File: src/rtl/pipelined_cla_adder_if.sv
// Valid/ready operand and result bundle for pipelined_cla_adder.
// out_ovf exists only when PIPE_CLA_OVF_EN is defined.
interface pipelined_cla_adder_if #(
  parameter int NBITS = 16
);
  logic             in_valid;
  logic             in_ready;
  logic [NBITS-1:0] in_a;
  logic [NBITS-1:0] in_b;
  logic             in_cin;
  logic             in_sub;
  logic             out_valid;
  logic             out_ready;
  logic [NBITS-1:0] out_sum;
  logic             out_cout;
`ifdef PIPE_CLA_OVF_EN
  logic             out_ovf;

  modport master (
    output in_valid, in_a, in_b, in_cin, in_sub, out_ready,
    input  in_ready, out_valid, out_sum, out_cout, out_ovf
  );
  modport slave (
    input  in_valid, in_a, in_b, in_cin, in_sub, out_ready,
    output in_ready, out_valid, out_sum, out_cout, out_ovf
  );
`else
  modport master (
    output in_valid, in_a, in_b, in_cin, in_sub, out_ready,
    input  in_ready, out_valid, out_sum, out_cout
  );
  modport slave (
    input  in_valid, in_a, in_b, in_cin, in_sub, out_ready,
    output in_ready, out_valid, out_sum, out_cout
  );
`endif
endinterface

File: src/rtl/pipelined_cla_adder.sv
// Elastic pipelined carry-lookahead adder/subtractor, one CW-bit chunk resolved per stage.
// Define PIPE_CLA_OVF_EN to add the signed-overflow output carried with each beat.
module pipelined_cla_adder #(
  parameter int NBITS   = 16,
  parameter int NSTAGES = 4
) (
  input logic                  clk,
  input logic                  rst_n,
  pipelined_cla_adder_if.slave bus
);
  localparam int CW = NBITS / NSTAGES;

  if (NBITS % NSTAGES != 0) begin : g_bad_cfg
    $error("NBITS must be divisible by NSTAGES");
  end

  function automatic logic [CW:0] cla_chunk(input logic [CW-1:0] a,
                                            input logic [CW-1:0] b,
                                            input logic          cin);
    logic [CW-1:0] g;
    logic [CW-1:0] p;
    logic [CW:0]   c;
    g    = a & b;
    p    = a ^ b;
    c[0] = cin;
    for (int i = 0; i < CW; i++) c[i+1] = g[i] | (p[i] & c[i]);
    return {c[CW], p ^ c[CW-1:0]};
  endfunction

  // a_q rotates right by CW per stage: the processed A chunk drops out at the
  // bottom and its sum chunk enters at the top, so the last stage holds the sum.
  logic [NBITS-1:0]   a_q  [NSTAGES];
  logic [NBITS-1:0]   b_q  [NSTAGES];
  logic [NSTAGES-1:0] c_q;
  logic [NSTAGES-1:0] v_q;
  logic [NSTAGES-1:0] adv;

  logic [NBITS-1:0]   a_in [NSTAGES];
  logic [NBITS-1:0]   b_in [NSTAGES];
  logic [NSTAGES-1:0] c_in;
  logic [NSTAGES-1:0] v_in;
  logic [NBITS-1:0]   a_nx [NSTAGES];
  logic [NBITS-1:0]   b_nx [NSTAGES];
  logic [CW-1:0]      s_nx [NSTAGES];
  logic [NSTAGES-1:0] c_nx;

  always_comb begin
    a_in[0] = bus.in_a;
    b_in[0] = bus.in_sub ? ~bus.in_b : bus.in_b;
    c_in[0] = bus.in_sub | bus.in_cin;
    v_in[0] = bus.in_valid;
    for (int k = 1; k < NSTAGES; k++) begin
      a_in[k] = a_q[k-1];
      b_in[k] = b_q[k-1];
      c_in[k] = c_q[k-1];
      v_in[k] = v_q[k-1];
    end
  end

  always_comb begin
    for (int k = 0; k < NSTAGES; k++) begin
      {c_nx[k], s_nx[k]} = cla_chunk(a_in[k][CW-1:0], b_in[k][CW-1:0], c_in[k]);
      a_nx[k] = (a_in[k] >> CW) | (NBITS'(s_nx[k]) << (NBITS - CW));
      b_nx[k] = b_in[k] >> CW;
    end
  end

  // A stage may load when the output drains or any stage at or beyond it is a bubble.
  always_comb begin
    for (int k = 0; k < NSTAGES; k++) begin
      adv[k] = bus.out_ready | (|(~v_q >> k));
    end
  end

  always_ff @(posedge clk or negedge rst_n) begin
    if (!rst_n) begin
      v_q <= '0;
      c_q <= '0;
      for (int k = 0; k < NSTAGES; k++) begin
        a_q[k] <= '0;
        b_q[k] <= '0;
      end
    end else begin
      for (int k = 0; k < NSTAGES; k++) begin
        if (adv[k]) begin
          v_q[k] <= v_in[k];
          if (v_in[k]) begin
            a_q[k] <= a_nx[k];
            b_q[k] <= b_nx[k];
            c_q[k] <= c_nx[k];
          end
        end
      end
    end
  end

  assign bus.in_ready  = adv[0];
  assign bus.out_valid = v_q[NSTAGES-1];
  assign bus.out_sum   = a_q[NSTAGES-1];
  assign bus.out_cout  = c_q[NSTAGES-1];

`ifdef PIPE_CLA_OVF_EN
  logic ovf_nx;
  logic ovf_q;

  // The last stage sees the operand MSBs in the top bit of its chunk.
  always_comb begin
    ovf_nx = (a_in[NSTAGES-1][CW-1] == b_in[NSTAGES-1][CW-1]) &&
             (s_nx[NSTAGES-1][CW-1] != a_in[NSTAGES-1][CW-1]);
  end

  always_ff @(posedge clk or negedge rst_n) begin
    if (!rst_n) begin
      ovf_q <= 1'b0;
    end else if (adv[NSTAGES-1] && v_in[NSTAGES-1]) begin
      ovf_q <= ovf_nx;
    end
  end

  assign bus.out_ovf = ovf_q;
`endif
endmodule

File: src/flat_wrapper.sv
// flat-port wrapper written by rule: the top's interface ports become plain ports
module pipelined_cla_adder_flat 
#(
  parameter int NBITS   = 16,
  parameter int NSTAGES = 4
)
  (clk, rst_n, bus_in_valid, bus_in_a, bus_in_b, bus_in_cin, bus_in_sub, bus_out_ready, bus_in_ready, bus_out_valid, bus_out_sum, bus_out_cout);
  pipelined_cla_adder_if #(.NBITS(NBITS)) bus_i ();
  input logic clk;
  input logic rst_n;
  input wire logic [$bits(bus_i.in_valid)-1:0] bus_in_valid;
  input wire logic [$bits(bus_i.in_a)-1:0] bus_in_a;
  input wire logic [$bits(bus_i.in_b)-1:0] bus_in_b;
  input wire logic [$bits(bus_i.in_cin)-1:0] bus_in_cin;
  input wire logic [$bits(bus_i.in_sub)-1:0] bus_in_sub;
  input wire logic [$bits(bus_i.out_ready)-1:0] bus_out_ready;
  output wire logic [$bits(bus_i.in_ready)-1:0] bus_in_ready;
  output wire logic [$bits(bus_i.out_valid)-1:0] bus_out_valid;
  output wire logic [$bits(bus_i.out_sum)-1:0] bus_out_sum;
  output wire logic [$bits(bus_i.out_cout)-1:0] bus_out_cout;
  assign bus_i.in_valid = bus_in_valid;
  assign bus_i.in_a = bus_in_a;
  assign bus_i.in_b = bus_in_b;
  assign bus_i.in_cin = bus_in_cin;
  assign bus_i.in_sub = bus_in_sub;
  assign bus_i.out_ready = bus_out_ready;
  assign bus_in_ready = bus_i.in_ready;
  assign bus_out_valid = bus_i.out_valid;
  assign bus_out_sum = bus_i.out_sum;
  assign bus_out_cout = bus_i.out_cout;
  pipelined_cla_adder #(.NBITS(NBITS), .NSTAGES(NSTAGES)) u_core (.clk(clk), .rst_n(rst_n), .bus(bus_i));
endmodule
File: config.mk
export PLATFORM = ihp-sg13g2
export DESIGN_NAME = pipelined_cla_adder_flat
export DESIGN_NICKNAME = d
export VERILOG_FILES = /design/src/rtl/pipelined_cla_adder_if.sv /design/src/rtl/pipelined_cla_adder.sv /design/src/flat_wrapper.sv
export SDC_FILE = /design/constraint.sdc
export NUM_CORES = 1
export LEC_CHECK = 0
export ABC_AREA = 1
export BUFFER_PORTS_ARGS = -buffer_cell sg13g2_buf_4
export CORE_MARGIN = 20
export CORE_UTILIZATION = 30
export CTS_CLUSTER_DIAMETER = 40
export DETAILED_ROUTE_END_ITERATION = 7
export PLACE_DENSITY = 0.57
export SLEW_MARGIN = 20
export SYNTH_ARGS = -nofsm -noshare
export SYNTH_HDL_FRONTEND = slang
export SYNTH_SLANG_ARGS = --single-unit
File: constraint.sdc
create_clock -name clk -period 1.45 [get_ports clk]
set_clock_uncertainty 0.1 [all_clocks]
set_input_delay 0.145 -clock clk [delete_from_list [all_inputs] [get_ports clk]]
set_output_delay 0.145 -clock clk [all_outputs]
set_load 0.005 [all_outputs]
# Yosys cells after proc, flatten, opt, wreduce, memory -nomap -nowiden
# Cells that the tools add are included.
# word_totals
in_bits	38
word_cells	78
register_bits	96
out_inout_bits	19
# op_classes
muxes	1
n_reduce_logical	7
bitwise	55
# ops
operator	n
$or A12 B16 Y16	4
$xor A4 B4 Y4	8
$or A1 B1 Y1	21
$and A1 B1 Y1	16
$and A4 B4 Y4	4
$mux W16	1
$not A16 Y16	1
$reduce_and A2 Y1	4
$not A4 Y4	1
$reduce_or A4 Y1	1
$reduce_or A3 Y1	1
$reduce_or A2 Y1	1

# Longest topological paths before layout
# Gate-level depths: netlist of run 1.
# logic_depth
depth_word	11
mapped_depth	11
mapped_depth_nobuf	10

# Worst setup path before layout of run 1
# OpenSTA, ideal clock, no wires.
# synth_path
kind	register to register
startpoint	register u_core.v_q[3]
endpoint	register u_core.a_q (netlist bit u_core.a_in[41])
setup_slack_ns	0.374
setup_time_ns	0.122
required_ns	1.228
stages_incl_launch_ff	9
arrival_ns	0.855
synth_period_minus_slack_ns	1.076
n_path_buf	1
cell_sequence	dfrbpq_1 -> nand2b_1 -> nor2_2 -> inv_2 -> nor2_2 -> nand2_2 -> nand2_2 -> buf_4 -> mux2_1
# synth_via
elab_chain_cells	4
# synth_rtl
item	line_no	rtl
start, declared	pipelined_cla_adder.sv:35	logic [NSTAGES-1:0] v_q;
start signal, assigned by index	pipelined_cla_adder.sv:86	v_q[k] <= v_in[k];
$not A4 Y4	pipelined_cla_adder.sv:71	adv[k] = bus.out_ready | (|(~v_q >> k));
$reduce_or A4 Y1	pipelined_cla_adder.sv:71	
$or A1 B1 Y1	pipelined_cla_adder.sv:71	
net bus_in_ready	flat_wrapper.sv:17	output wire logic [$bits(bus_i.in_ready)-1:0] bus_in_ready;
$reduce_and A2 Y1 (no line)	-	
end signal, assigned by index	pipelined_cla_adder.sv:88	a_q[k] <= a_nx[k];
end, declared	pipelined_cla_adder.sv:32	logic [NBITS-1:0] a_q [NSTAGES];
# The timed path passes the listed nets, and every way through them passes these cells.
# A chain may end at the register's enable or synchronous reset.

# Worst setup path in the final report of run 1
# layout_path
startpoint	input port bus_out_ready
endpoint	register u_core.a_q (netlist bit u_core.a_in[41])
# layout_via
elab_chain_cells	2
# layout_rtl
item	line_no	rtl
start, declared	flat_wrapper.sv:16	input wire logic [$bits(bus_i.out_ready)-1:0] bus_out_ready;
$or A1 B1 Y1	pipelined_cla_adder.sv:71	
$reduce_and A2 Y1 (no line)	-	
# Every way passes these cells.

==> results.md, run 1 <==
- The worst min-delay path class is in2reg.
- The first detailed-routing pass ran for 4 iterations.
- The static leakage is between 1000 and 1500 nW.
- The number of max-capacitance violations reported is 0.
- The minimum setup slack among reg-to-reg paths is 0.20 ns.
- The power per standard cell area is ~950 mW/mm².
- Setup repair after global routing left no endpoint under its margin.
- The number of max-fanout violations in the final report is 1.
- The worst setup path is captured at a register.
- The weighted congestion at the end of routability-driven global placement is just under 0.5.
- After detailed routing, the number of vias per cell comes to about 5.5.
- From left edge to right edge, the die measures 200.8 µm.
- The height of the die is 200.8 µm.
- Yosys attributes the largest share of cell area to dfrbpq_1 (61%), mux2_1 (11%), nand2_1 (5.1%), xnor2_1 (4.9%), o21ai_1 (3.6%).
- After layout, the minimum clock period comes to approximately 1.4 ns.
- The total number of tap cells is 0.
- STA puts the critical path data required time at 1.52 ns.
- The fraction of the yosys area taken by sequential cells is 0.6065.
- The count of non-filler cells in the finished layout is roughly 500.
- Of all nets on the critical path, the largest fanout is 8.
- Counting every sink on the clock net gives between 90 and 100.
- The path type of the worst setup path is in2reg.
- After global routing the overflow that remains totals 0.
- Wires add up to about 12,000 µm.
- The clock root buffer is buf_8.
- At the pin with the least slew margin, the transition time is between 0.2 and 0.25 ns.
- For this configuration, the core starts out at a cell density of 0.3121.
- The first-pass GRT wire length is 18,530 µm.
- The clock latency on the worst-skew pair is approximately 0.30 ns.
- Of the total power, the clock network draws 0.255.
- The final reports fail on fanout limit.
- The repair_antennas step left the layout with diodes totalling 0.
- The number of routed nets with antenna violations is 0.
- After clock tree synthesis, the clock-pin slew on the worst setup and hold paths is roughly 0.030 ns.
- The run finished, with violations left.
- Synthesis produced a netlist with a net count of between 400 and 500.
- The post-synth design cell area is ~0.0078 mm².
- The setup-violating endpoint count in the final report is 0.
- Row generation in the floorplan step produced slightly above 40 rows.
- The critical path arrival is approximately 1.5 ns.
- The number of placed cells counting well taps is between 400 and 500.
- After detailed routing, the average wire length per cell comes to 23.09 µm.
- The internal portion of the total power is between 0.007 and 0.008 W.
- After routing, the total negative slack on setup checks comes to 0 ns.
- The cell count after synthesis is roughly 370.
- The HPWL after detailed placement is 9085 µm.
- The global-route usage over all layers is 0.04117.
- The routed layout has 2,765 vias.
- After synthesis, the mean cell area works out to between 20 and 25 µm².
- The floorplan die area is 0.04031 mm².
- The share of final-layout standard cells stronger than drive strength 1 is 0.1956.
- The maximum operating frequency is between 700 and 800 MHz.
- For this design the top-level I/O count stands at 57.
- The worst setup path is launched from an input pin.
- The portion of the clock cycle consumed by the worst path in the final layout is 0.9548.
- Relative to the synthesized area, the layout overhead comes to 27.66%.
- The number of hold violations in the final report is 0.
- The via count of the first global-routing pass is around 3,000.
- Counting along the longest clock path gives a buffer depth of 2.
- The detailed router's first-iteration violation count is 64.
- In the routed design, unresolved DRC markers number 0.
- Of the total power, combinational logic draws 0.191.
- In this run the number of H-tree levels came out at 4.
- The initial antenna violation count is 0.
- Of the post-synthesis cell area, the dominant cell type holds 0.6065.
- The final number of max-transition violations was 0.
- The maximum ir drop on the vdd rail is roughly 22 mV.
- The relative slew slack is 0.9027.
- The number of nets at the end of the flow is around 540.
- Of the total power, the share spent switching nets is 0.1936.
- Synthesis inferred 96 register bits.
- The core area is about 0.025 mm².
- The number of clock buffers inserted by TritonCTS is 17.
- For this run, the number of Yosys warnings is 1.
- The sequential group share of total power is 0.555.
- Summed over all nets, the switching power comes to between 0.0015 and 0.002 W.
- Entering global routing, the biggest net connects 17 pins.
- Synthesis instantiated 25 different standard cells from the library.
- The count of input and output buffers is between 50 and 60.
- dfrbpq_1 takes more of the synthesized area than any other cell.
- The CTS tree is built.
-- per-layer routing --
| metal | up-vias | wire length [µm] | GRT usage |
|---|---|---|---|
| Metal4 | 0 | 35 | 0 |
| Metal1 | 1559 | - | - |
| Metal3 | 20 | 5311 | 0.06917 |
| Metal2 | 1186 | 6222 | 0.09849 |
| Metal5 | - | 0 | 0 |
-- state kept, by name, summed over array words and instances, names as in the netlist --
name and cells:
u_core.bus.out_sum 16, u_core.c_q 4, u_core.b_in 24, u_core.v_q 4
u_core.a_in 48
-- kinds of logic after synthesis --
family,synth area share
flops,0.6065
mux,0.1146
xor+xnor,0.07487
simple gates,0.1008
buf+inv,0.04095
compound gates,0.06223
-- worst paths after layout --
check	startpoint	endpoint	cells past startpoint
setup / recovery	bus_out_ready	u_core.a_in[41]	11
hold / removal	bus_in_a[3]	u_core.c_q[0]	5
setup reg to reg	u_core.v_q[3]	u_core.a_in[41]	9
hold reg to reg	u_core.a_in[13]	u_core.a_in[13]	2
max in group asynchronous	rst_n	u_core.a_in[34]	3
min in group asynchronous	rst_n	u_core.v_q[0]	2
-- synthesized netlist by cell type --
cell	count
xor2_1	14
nand3_1	2
or2_1	1
dfrbpq_1	96
a21oi_1	18
xnor2_1	26
buf_1	3
inv_2	2
nor3_1	2
nor2_1	21
a21o_1	1
nor2b_1	1
a22oi_1	1
buf_16	1
a21oi_2	1
buf_2	6
buf_4	1
buf_8	2
mux2_1	49
nand2_2	8
inv_1	22
o21ai_1	31
nand2b_1	5
nor2_2	4
nand2_1	55
-- layout make-up --
class / instances / area (µm²)
sequential: 96 / 4703
multi-input combinational: 240 / 2740
timing repair buffer: 124 / 1573
clock buffer: 17 / 749.3
fill: 1510 / 14950
inverter: 24 / 134.3
-- stage by stage --
step | total power [W] | setup slack, ns | cell area [µm²] | utilization | hold slack [ns]
final | 0.009365 | 0.06558 | 9899 | 0.3984 | 0.01804
after global routing | 0.009836 | 0.003430 | 9899 | 0.3984 | 0.01442
after CTS | 0.009484 | 0.01536 | 9878 | 0.3975 | 0.01102
after detailed placement | 0.007021 | 0.08548 | 8704 | 0.3503 | 0.1842
after global placement | 0.006980 | 0.1186 | 8704 | 0.3503 | 0.1820
after floorplan | 0.006322 | 0.3736 | 7755 | - | 0.1420
-- layout by cell type (no fill, tap or decap), drive strengths merged --
| cell type | instances |
|---|---|
| nand2b | 5 |
| nor2b | 1 |
| xnor2 | 26 |
| a21oi | 19 |
| nor3 | 2 |
| dlygate4sd3 | 26 |
| o21ai | 31 |
| buf | 115 |
| nor2 | 25 |
| inv | 24 |
| mux2 | 49 |
| xor2 | 14 |
| nand3 | 2 |
| a22oi | 1 |
| nand2 | 63 |
| or2 | 1 |
| a21o | 1 |
| dfrbpq | 96 |
-- worst max-delay path: stages --
cell	delay, ns
dlygate4sd3_1	0.36
buf_4	0.08
nand2b_2	0.11
nor2_2	0.07
inv_2	0.05
nor2_2	0.08
nand2_2	0.08
nand2_2	0.09
buf_8	0.10
buf_2	0.11
mux2_1	0.17
-- power groups by stage --
stage | registers, W | logic, W | clock network, W
floorplan | 0.00512 | 0.00120 | 0
detailed placement | 0.00525 | 0.00177 | 0
global route | 0.00531 | 0.00201 | 0.00252
global placement | 0.00524 | 0.00174 | 0
finish | 0.00519 | 0.00179 | 0.00238
CTS | 0.00523 | 0.00182 | 0.00243
-- timing repair --
item | 4_1_cts | 5_1_grt
resized for setup | 0 | 2
hold buffers | 26 | 0
endpoints found under the hold margin | 26 | 0
setup buffers | 0 | 2
setup endpoints to repair | 0 | 11
(Power assumes the default switching activity.)
==> inputs of run 2 (changes only) <==
--- a/config.mk
+++ b/config.mk
@@ -8,10 +8,10 @@
 export ABC_AREA = 1
 export BUFFER_PORTS_ARGS = -buffer_cell sg13g2_buf_4
 export CORE_MARGIN = 20
-export CORE_UTILIZATION = 30
+export CORE_UTILIZATION = 42
 export CTS_CLUSTER_DIAMETER = 40
 export DETAILED_ROUTE_END_ITERATION = 7
-export PLACE_DENSITY = 0.57
+export PLACE_DENSITY = 0.72
 export SLEW_MARGIN = 20
 export SYNTH_ARGS = -nofsm -noshare
 export SYNTH_HDL_FRONTEND = slang
==> run 2 against run 1 <==
  * Clock-buffer cell count stayed put
  * Wire length is 5.6% lower
  * Critical endpoint is now u_core.b_in[39]
  * Cell count stayed put
  * Core utilization is 14 points higher
  * Clock power is 41% lower
  * Highest routed layer unchanged
  * Global-route usage is 0.99 points higher
  * Worst setup slack better by 0.065 ns
  * Power is 10% lower
  * The run still ends with fanout limit unresolved
  * First-iteration DRC count is 42% higher
  * Worst hold slack better by 0.016 ns
==> results.md, run 2 (synthesis results as in run 1) <==
- The run finished, with violations left.
- The checks that failed: fanout limit.
- The flip-flop count of the largest register after layout came to 48 (unchanged).
- The horizontal extent of the die is 175.9 µm (-12%).
- The final number of max-transition violations came to 0 (unchanged).
- The global-route usage over all layers is 0.05104 (+0.009872).
- The number of hold violations in the final report is 0 (unchanged).
- The count of input and output buffers is 56 (unchanged).
- The critical path arrival was 1.44 ns (-0.02 ns).
- The number of levels in the clock H-tree is 4 (unchanged).
- The final antenna diode count is 0 (unchanged).
- The most frequent standard cell in the layout excluding fill and tap cells is dfrbpq_1.
- The depth of the worst register-to-register path is 9 (unchanged).
- The total clock sinks is 96 (unchanged).
- The origin of the worst setup path is u_core.v_q[3].
- Setup repair after global routing left no endpoint under its margin.
- The core area is 0.01791 mm² (-28%).
- From synthesis to final layout, the design area changed by 23.65%.
- The HPWL after detailed placement is 8638 µm (-4.9%).
- The maximum ir drop on the vdd rail was 31.59 mV (+42%).
- The number of clock buffers inserted by TritonCTS is 17 (unchanged).
- The launching point of the worst reg2reg path is u_core.v_q[3].
- TritonCTS built the clock tree.
- The routed length on Metal2 is 6124 µm (-1.6%).
- The worst hold endpoint is u_core.a_in[44].
- The height of the die is 175.9 µm (-12%).
- STA classifies the critical path endpoint as a register.
- The final wirelength is 10,920 µm (-5.6%).
- The number of max-fanout violations in the final report is 1 (unchanged).
- The number of vias after detailed routing is 2,688 (-2.8%).
- The floorplan die area is 0.03093 mm² (-23%).
- The transition time of the tightest slew-check pin is 0.2285 ns (-0.01545 ns).
- The minimum setup slack among reg-to-reg paths was 0.13 ns (-0.07 ns).
- The pin count of the biggest net entering global routing came to 17 (unchanged).
- The highest fanout seen on the critical path is 5 (-3).
- The static leakage is 593.2 nW (-41%).
- The portion of the clock cycle consumed by the worst path in the final layout is 0.9099 (-0.04483).
- STA classifies the critical path startpoint as a register.
- The total number of tap cells is 0 (unchanged).
- The share of final-layout standard cells stronger than drive strength 1 was 0.1956 (unchanged).
- The total length of routed Metal4 wires is 39 µm (+11%).
- The final hold slack came to 0.03418 ns (+0.01614 ns).
- The number of ports placed on the die boundary is 57 (unchanged).
- The clock transition time at the flip-flop clock pins of the worst setup and hold paths is 0.03 ns (about the same).
- The detailed router's first-iteration violation count is 91 (+42%).
- The number of max-capacitance violations reported is 0 (unchanged).
- Leaving out fill and tap cells, the most frequent cells in the layout are dfrbpq_1 (96), buf_4 (58), nand2_1 (55), mux2_1 (49), o21ai_1 (31).
- The top metal layer carrying routed signals is Metal4.
- The number of nets at the end of the flow was 541 (unchanged).
- The DRC violations left came to 0 (unchanged).
- The total negative slack for setup checks is 0 ns (unchanged).
- The minimum clock period after layout is 1.319 ns (-0.06500 ns).
- The first-pass GRT wire length is 17,990 µm (-3.0%).
- The endpoint identified for the worst register-to-register timing path is u_core.b_in[39].
- The path type of the worst setup path is reg2reg.
- The total length of routed Metal3 wires was 4759 µm (-10%).
- The number of routed nets with antenna violations is 0 (unchanged).
- The effective utilization at floorplan came to 0.4330 (+0.1209).
- The cell depth of the worst min-delay path is 4 (-1).
- The clock latency on the worst-skew pair is 0.33 ns (+0.03 ns).
- The overall overflow remaining after global route is 0 (unchanged).
- The maximum operating frequency is 757.9 MHz (+4.9%).
- The via count of the first global-routing pass is 3,006 (-1.4%).
- The weighted congestion at the end of routability-driven global placement came to 0.5043 (+4.3%).
- The maximum clock path buffer count came to 2 (unchanged).
- In this run the worst hold path is classified as in2reg.
- The wire length per cell is 21.80 µm (-5.6%).
- The via count normalized by instance count is 5.365 (-2.8%).
- The number of optimization iterations in the first detailed-route pass is 4 (unchanged).
- The initial antenna violation count is 0 (unchanged).
- The power per standard cell area is 875.5 mW/mm² (-7.5%).
- The tree is rooted in a buf_4.
- The required time of the critical path is 1.57 ns (+0.05 ns).
- The worst hold path begins at bus_in_cin.
- The standard-cell row count is 35 (-15%).
- The relative slew slack was 0.9089 (+0.006160).
- The setup-violating endpoint count in the final report is 0 (unchanged).
## run 2: cell count changes in the layout (fill, tap and decap cells not counted)
cell | before | now
buf_2 | 8 | 6
buf_1 | 33 | 30
dlygate4sd3_1 | 26 | 29
buf_16 | 16 | 0
buf_4 | 56 | 58
buf_8 | 2 | 18
## run 2: worst max path at each step
| stage | endpoint | depth (start not counted) | slack [ns] |
|---|---|---|---|
| 2_1_floorplan | u_core.a_in[41] | 8 | 0.37 |
| 3_3_place_gp | u_core.a_in[38] | 9 | 0.17 |
| 3_5_place_dp | u_core.b_in[42] | 12 | 0.02 |
| 4_1_cts | u_core.b_in[39] | 9 | 0.05 |
| 5_1_grt | u_core.b_in[39] | 9 | 0.03 |
| 6_report | u_core.b_in[39] | 9 | 0.13 |
## run 2: layout make-up
class / instances / area, µm²
clock buffers: 17 / 391.9
fillers: 958 / 8319
inverters: 24 / 134.3
multi-input cells: 240 / 2740
flip-flops and latches: 96 / 4703
repair buffers: 124 / 1620
## run 2: report_power, final
part / switching [W] / total (W) / internal [W]
clock: 0.000577 / 0.00141 / 0.000831
sequential: 0.000351 / 0.00519 / 0.00484
combinational: 0.000730 / 0.00180 / 0.00107
total: 0.00166 / 0.00840 / 0.00674
## run 2: per-stage QoR
| stage | utilization | area (µm²) | total power (W) | setup slack [ns] | std cells |
|---|---|---|---|---|---|
| floorplan | - | 7755 | 0.006322 | 0.3736 | 373 |
| global placement | 0.4856 | 8696 | 0.006947 | 0.1651 | 453 |
| detailed placement | 0.4860 | 8704 | 0.007008 | 0.01532 | 454 |
| CTS | 0.5334 | 9553 | 0.008482 | 0.05378 | 499 |
| global route | 0.5355 | 9589 | 0.008850 | 0.03260 | 501 |
| finish | 0.5355 | 9589 | 0.008396 | 0.1306 | 501 |
## run 2: timing repair
item	4_1_cts	5_1_grt
gates resized for setup	0	3
hold buffers	28	1
hold endpoints to repair	27	2
setup buffers	0	1
setup endpoints to repair	0	5
## run 2: worst max-delay path: stages (launching register included)
cell and delay [ns]:
dfrbpq_1 0.19, nand2b_2 0.07, nor2_2 0.08, inv_2 0.05, nor2_2 0.08, nand2_2 0.08
nand2_2 0.08, nand2_1 0.06, o21ai_1 0.04, dlygate4sd3_1 0.38
## run 2: per-layer routing
layer | vias to the layer above | GRT usage
Metal2 | 1113 | 0.1269
Metal4 | 0 | 0
Metal1 | 1563 | -
Metal5 | - | 0
Metal3 | 12 | 0.08239
==> inputs of run 3 (changes only) <==
--- a/config.mk
+++ b/config.mk
@@ -12,6 +12,7 @@
 export CTS_CLUSTER_DIAMETER = 40
 export DETAILED_ROUTE_END_ITERATION = 7
 export PLACE_DENSITY = 0.72
+export REMOVE_ABC_BUFFERS = 1
 export SLEW_MARGIN = 20
 export SYNTH_ARGS = -nofsm -noshare
 export SYNTH_HDL_FRONTEND = slang
==> run 3 against run 2 <==
  * The flow still finishes with violations (fanout limit)
  * Sequential power is essentially flat
  * Critical path depth is 2 higher
  * Worst hold slack got worse by 0.0041 ns
  * Via count rose by 2.0%
  * Die area unchanged
  * Combinational power about the same
  * Flip-flop and latch count unchanged
  * Core utilization barely moved
  * Largest cell class unchanged
==> results.md, run 3 (synthesis results as in run 1) <==
- The run finished, with violations left.
- The final reports fail on fanout limit.
- The number of optimization iterations in the first detailed-route pass is 4 (unchanged).
- The effective utilization at floorplan is 0.4330 (unchanged).
- The net switching component of the power is 0.001690 W (+2.0%).
- The static leakage was 596.7 nW (+0.60%).
- The number of nets at the end of the flow came to 544 (+0.55%).
- The detailed router's first-iteration violation count was 103 (+13%).
- The relative slew slack is 0.8761 (-0.03280).
- The overall power consumption is 0.008431 W (+0.42%).
- The highest fanout seen on the critical path is 8 (+3).
- The cell-internal power is 0.006740 W (about the same).
- The count of input and output buffers came to 56 (unchanged).
- The maximum ir drop on the vdd rail is 8.855 mV (-72%).
- The number of levels in the clock H-tree is 4 (unchanged).
- The count of non-filler cells in the finished layout is 504 (+0.60%).
- The startpoint type of the worst setup path is an input pin.
- The signal on the critical path passes through dlygate4sd3_1 > buf_4 > nand2b_1 > nor2_2 > inv_2 > nor2_2 > nand2_2 > nand2_2 > buf_8 > buf_1 > mux2_1.
- The minimum clock period after layout is 1.347 ns (+0.02799 ns).
- The number of clock buffers inserted by TritonCTS is 17 (unchanged).
- The total length of routed Metal3 wires is 4867 µm (+2.3%).
- Setup repair after global routing left no endpoint under its margin.
- The number of placed cells counting well taps came to 459 (+1.1%).
- The final hold slack is 0.03012 ns (-0.004063 ns).
- The total length of routed Metal4 wires is 97 µm (+150%).
- The clock transition time at the flip-flop clock pins of the worst setup and hold paths is 0.03 ns (about the same).
- The stage delay of the slowest cell on the critical path is 0.36 ns (-0.02 ns).
- The HPWL after detailed placement came to 8901 µm (+3.0%).
- The critical path arrival is 1.46 ns (+0.02 ns).
- The cell depth of the worst min-delay path came to 5 (+1).
- The number of max-capacitance violations reported is 0 (unchanged).
- The worst hold path begins at bus_in_a[2].
- The clock root buffer is buf_4.
- The standard-cell row count is 35 (unchanged).
- The total clock sinks is 96 (unchanged).
- The share of final-layout standard cells stronger than drive strength 1 came to 0.1984 (+0.002804).
- The floorplan die area is 0.03093 mm² (unchanged).
- The first-pass GRT wire length came to 18,530 µm (+3.0%).
- The worst setup path is of the in2reg kind.
- The via count normalized by instance count is 5.440 (+1.4%).
- The number of max-fanout violations in the final report is 1 (unchanged).
- The overall overflow remaining after global route is 0 (unchanged).
- TritonCTS built the clock tree.
- The initial antenna violation count is 0 (unchanged).
- The launching point of the worst reg2reg path is u_core.v_q[3].
- The minimum setup slack among reg-to-reg paths is 0.17 ns (+0.04 ns).
- The power per standard cell area is 878.6 mW/mm² (+0.35%).
- The final antenna diode count is 0 (unchanged).
- The library cells used most frequently in the layout, excluding fill and tap cells, are dfrbpq_1 (96), buf_4 (57), nand2_1 (55), mux2_1 (49).
- The final number of max-transition violations is 0 (unchanged).
- The portion of the clock cycle consumed by the worst path in the final layout was 0.9292 (+0.01930).
- The routed length on Metal2 is 6277 µm (+2.5%).
- The maximum clock path buffer count was 2 (unchanged).
- The combinational cell fraction of total power is 0.216 (+0.002).
- The clock latency on the worst-skew pair is 0.33 ns (about the same).
- The type of element capturing the critical path is a register.
- The required time of the critical path is 1.56 ns (about the same).
- The most frequent standard cell in the layout excluding fill and tap cells is dfrbpq_1.
- The final critical-path setup slack was 0.1026 ns (-0.02799 ns).
- The setup-violating endpoint count in the final report is 0 (unchanged).
- The height of the die is 175.9 µm (unchanged).
- The DRC violations left is 0 (unchanged).
- In this run the critical register-to-register path is captured at u_core.a_in[33].
- The net switching fraction of the power is 0.2005 (+0.003052).
- The wire length per cell came to 22.31 µm (+2.3%).
- The maximum operating frequency was 742.2 MHz (-2.1%).
- The number of ports placed on the die boundary is 57 (unchanged).
- The flip-flop count of the largest register after layout was 48 (unchanged).
- The core area is 0.01791 mm² (unchanged).
- The final wirelength is 11,240 µm (+2.9%).
- The worst min-delay path class is in2reg.
- The number of hold violations in the final report is 0 (unchanged).
- The depth of the worst register-to-register path is 9 (unchanged).
- The placement-stage worst setup slack was 0.1111 ns (+0.09578 ns).
- The global-route usage over all layers came to 0.05270 (+0.001660).
- The part of the power in the clock network came to 0.169 (about the same).
- The transition time of the tightest slew-check pin is 0.3107 ns (+0.08223 ns).
- The via count of the first global-routing pass is 3,028 (+0.73%).
- The pin count of the biggest net entering global routing was 17 (unchanged).
- The area added between synthesis and finish is 23.75% (about the same).
- The slowest stage of the critical path is the dlygate4sd3_1 cell.
- The worst hold endpoint is u_core.a_in[47].
- The total number of tap cells is 0 (unchanged).
- The number of routed nets with antenna violations came to 0 (unchanged).
- The weighted congestion at the end of routability-driven global placement came to 0.5059 (+0.32%).
- The sequential group share of total power was 0.615 (-0.003).
- The number of vias after detailed routing is 2,742 (+2.0%).
- The horizontal extent of the die was 175.9 µm (unchanged).
run 3: cell count changes in the layout (fill, tap and decap cells not counted):
cell / previous run / this run
buf_1: 30 / 31
buf_2: 6 / 10
buf_4: 58 / 57
dlygate4sd3_1: 29 / 28
nand2b_1: 4 / 5
nand2b_2: 1 / 0
run 3: final cells by class:
class / instances / area [µm²]
Timing Repair Buffer: 127 / 1633
Multi-Input combinational cell: 240 / 2734
Clock buffer: 17 / 391.9
Inverter: 24 / 134.3
Fill cell: 929 / 8312
Sequential cell: 96 / 4703
run 3: worst max path at each step:
stage,cells past startpoint,end,slack [ns],startpoint
5_1_grt,12,u_core.b_in[37],0.04,bus_out_ready
6_report,11,u_core.a_in[33],0.10,bus_out_ready
2_1_floorplan,7,u_core.a_in[15],-0.09,u_core.v_q[3]
3_5_place_dp,11,u_core.b_in[41],0.11,bus_out_ready
4_1_cts,12,u_core.b_in[41],0.07,bus_out_ready
3_3_place_gp,11,u_core.b_in[41],0.17,bus_out_ready
run 3: critical path: cells and delay by family:
family / cells / cell delay [ns]
buffers and inverters: 5 / 0.69
muxes: 1 / 0.18
and+or+nand+nor: 5 / 0.44
run 3: what timing repair did:
action | in CTS | in global routing
hold buffers | 28 | 0
endpoints found under the setup margin | 0 | 2
endpoints found under the hold margin | 28 | 0
resized for setup | 0 | 2
setup buffers | 0 | 0
run 3: layer usage:
layer	GRT usage	part of all wire
Metal3	0.08306	0.43
Metal5	0	0
Metal2	0.1336	0.56
Metal4	0	0.0086
run 3: power groups by stage:
| stage | logic, W | clock network (W) | registers [W] |
|---|---|---|---|
| 2_1_floorplan | 0.00116 | 0 | 0.00512 |
| 3_3_place_gp | 0.00174 | 0 | 0.00521 |
| 3_5_place_dp | 0.00179 | 0 | 0.00524 |
| 4_1_cts | 0.00184 | 0.00146 | 0.00520 |
| 5_1_grt | 0.00203 | 0.00155 | 0.00527 |
| 6_report | 0.00182 | 0.00142 | 0.00519 |
run 3: through the flow:
| stage | TNS, ns | area (µm²) | utilization |
|---|---|---|---|
| floorplan | -0.2426 | 7571 | - |
| global placement | 0 | 8744 | 0.4882 |
| detailed placement | 0 | 8744 | 0.4882 |
| CTS | 0 | 9593 | 0.5357 |
| global route | 0 | 9596 | 0.5359 |
| finish | 0 | 9596 | 0.5359 |
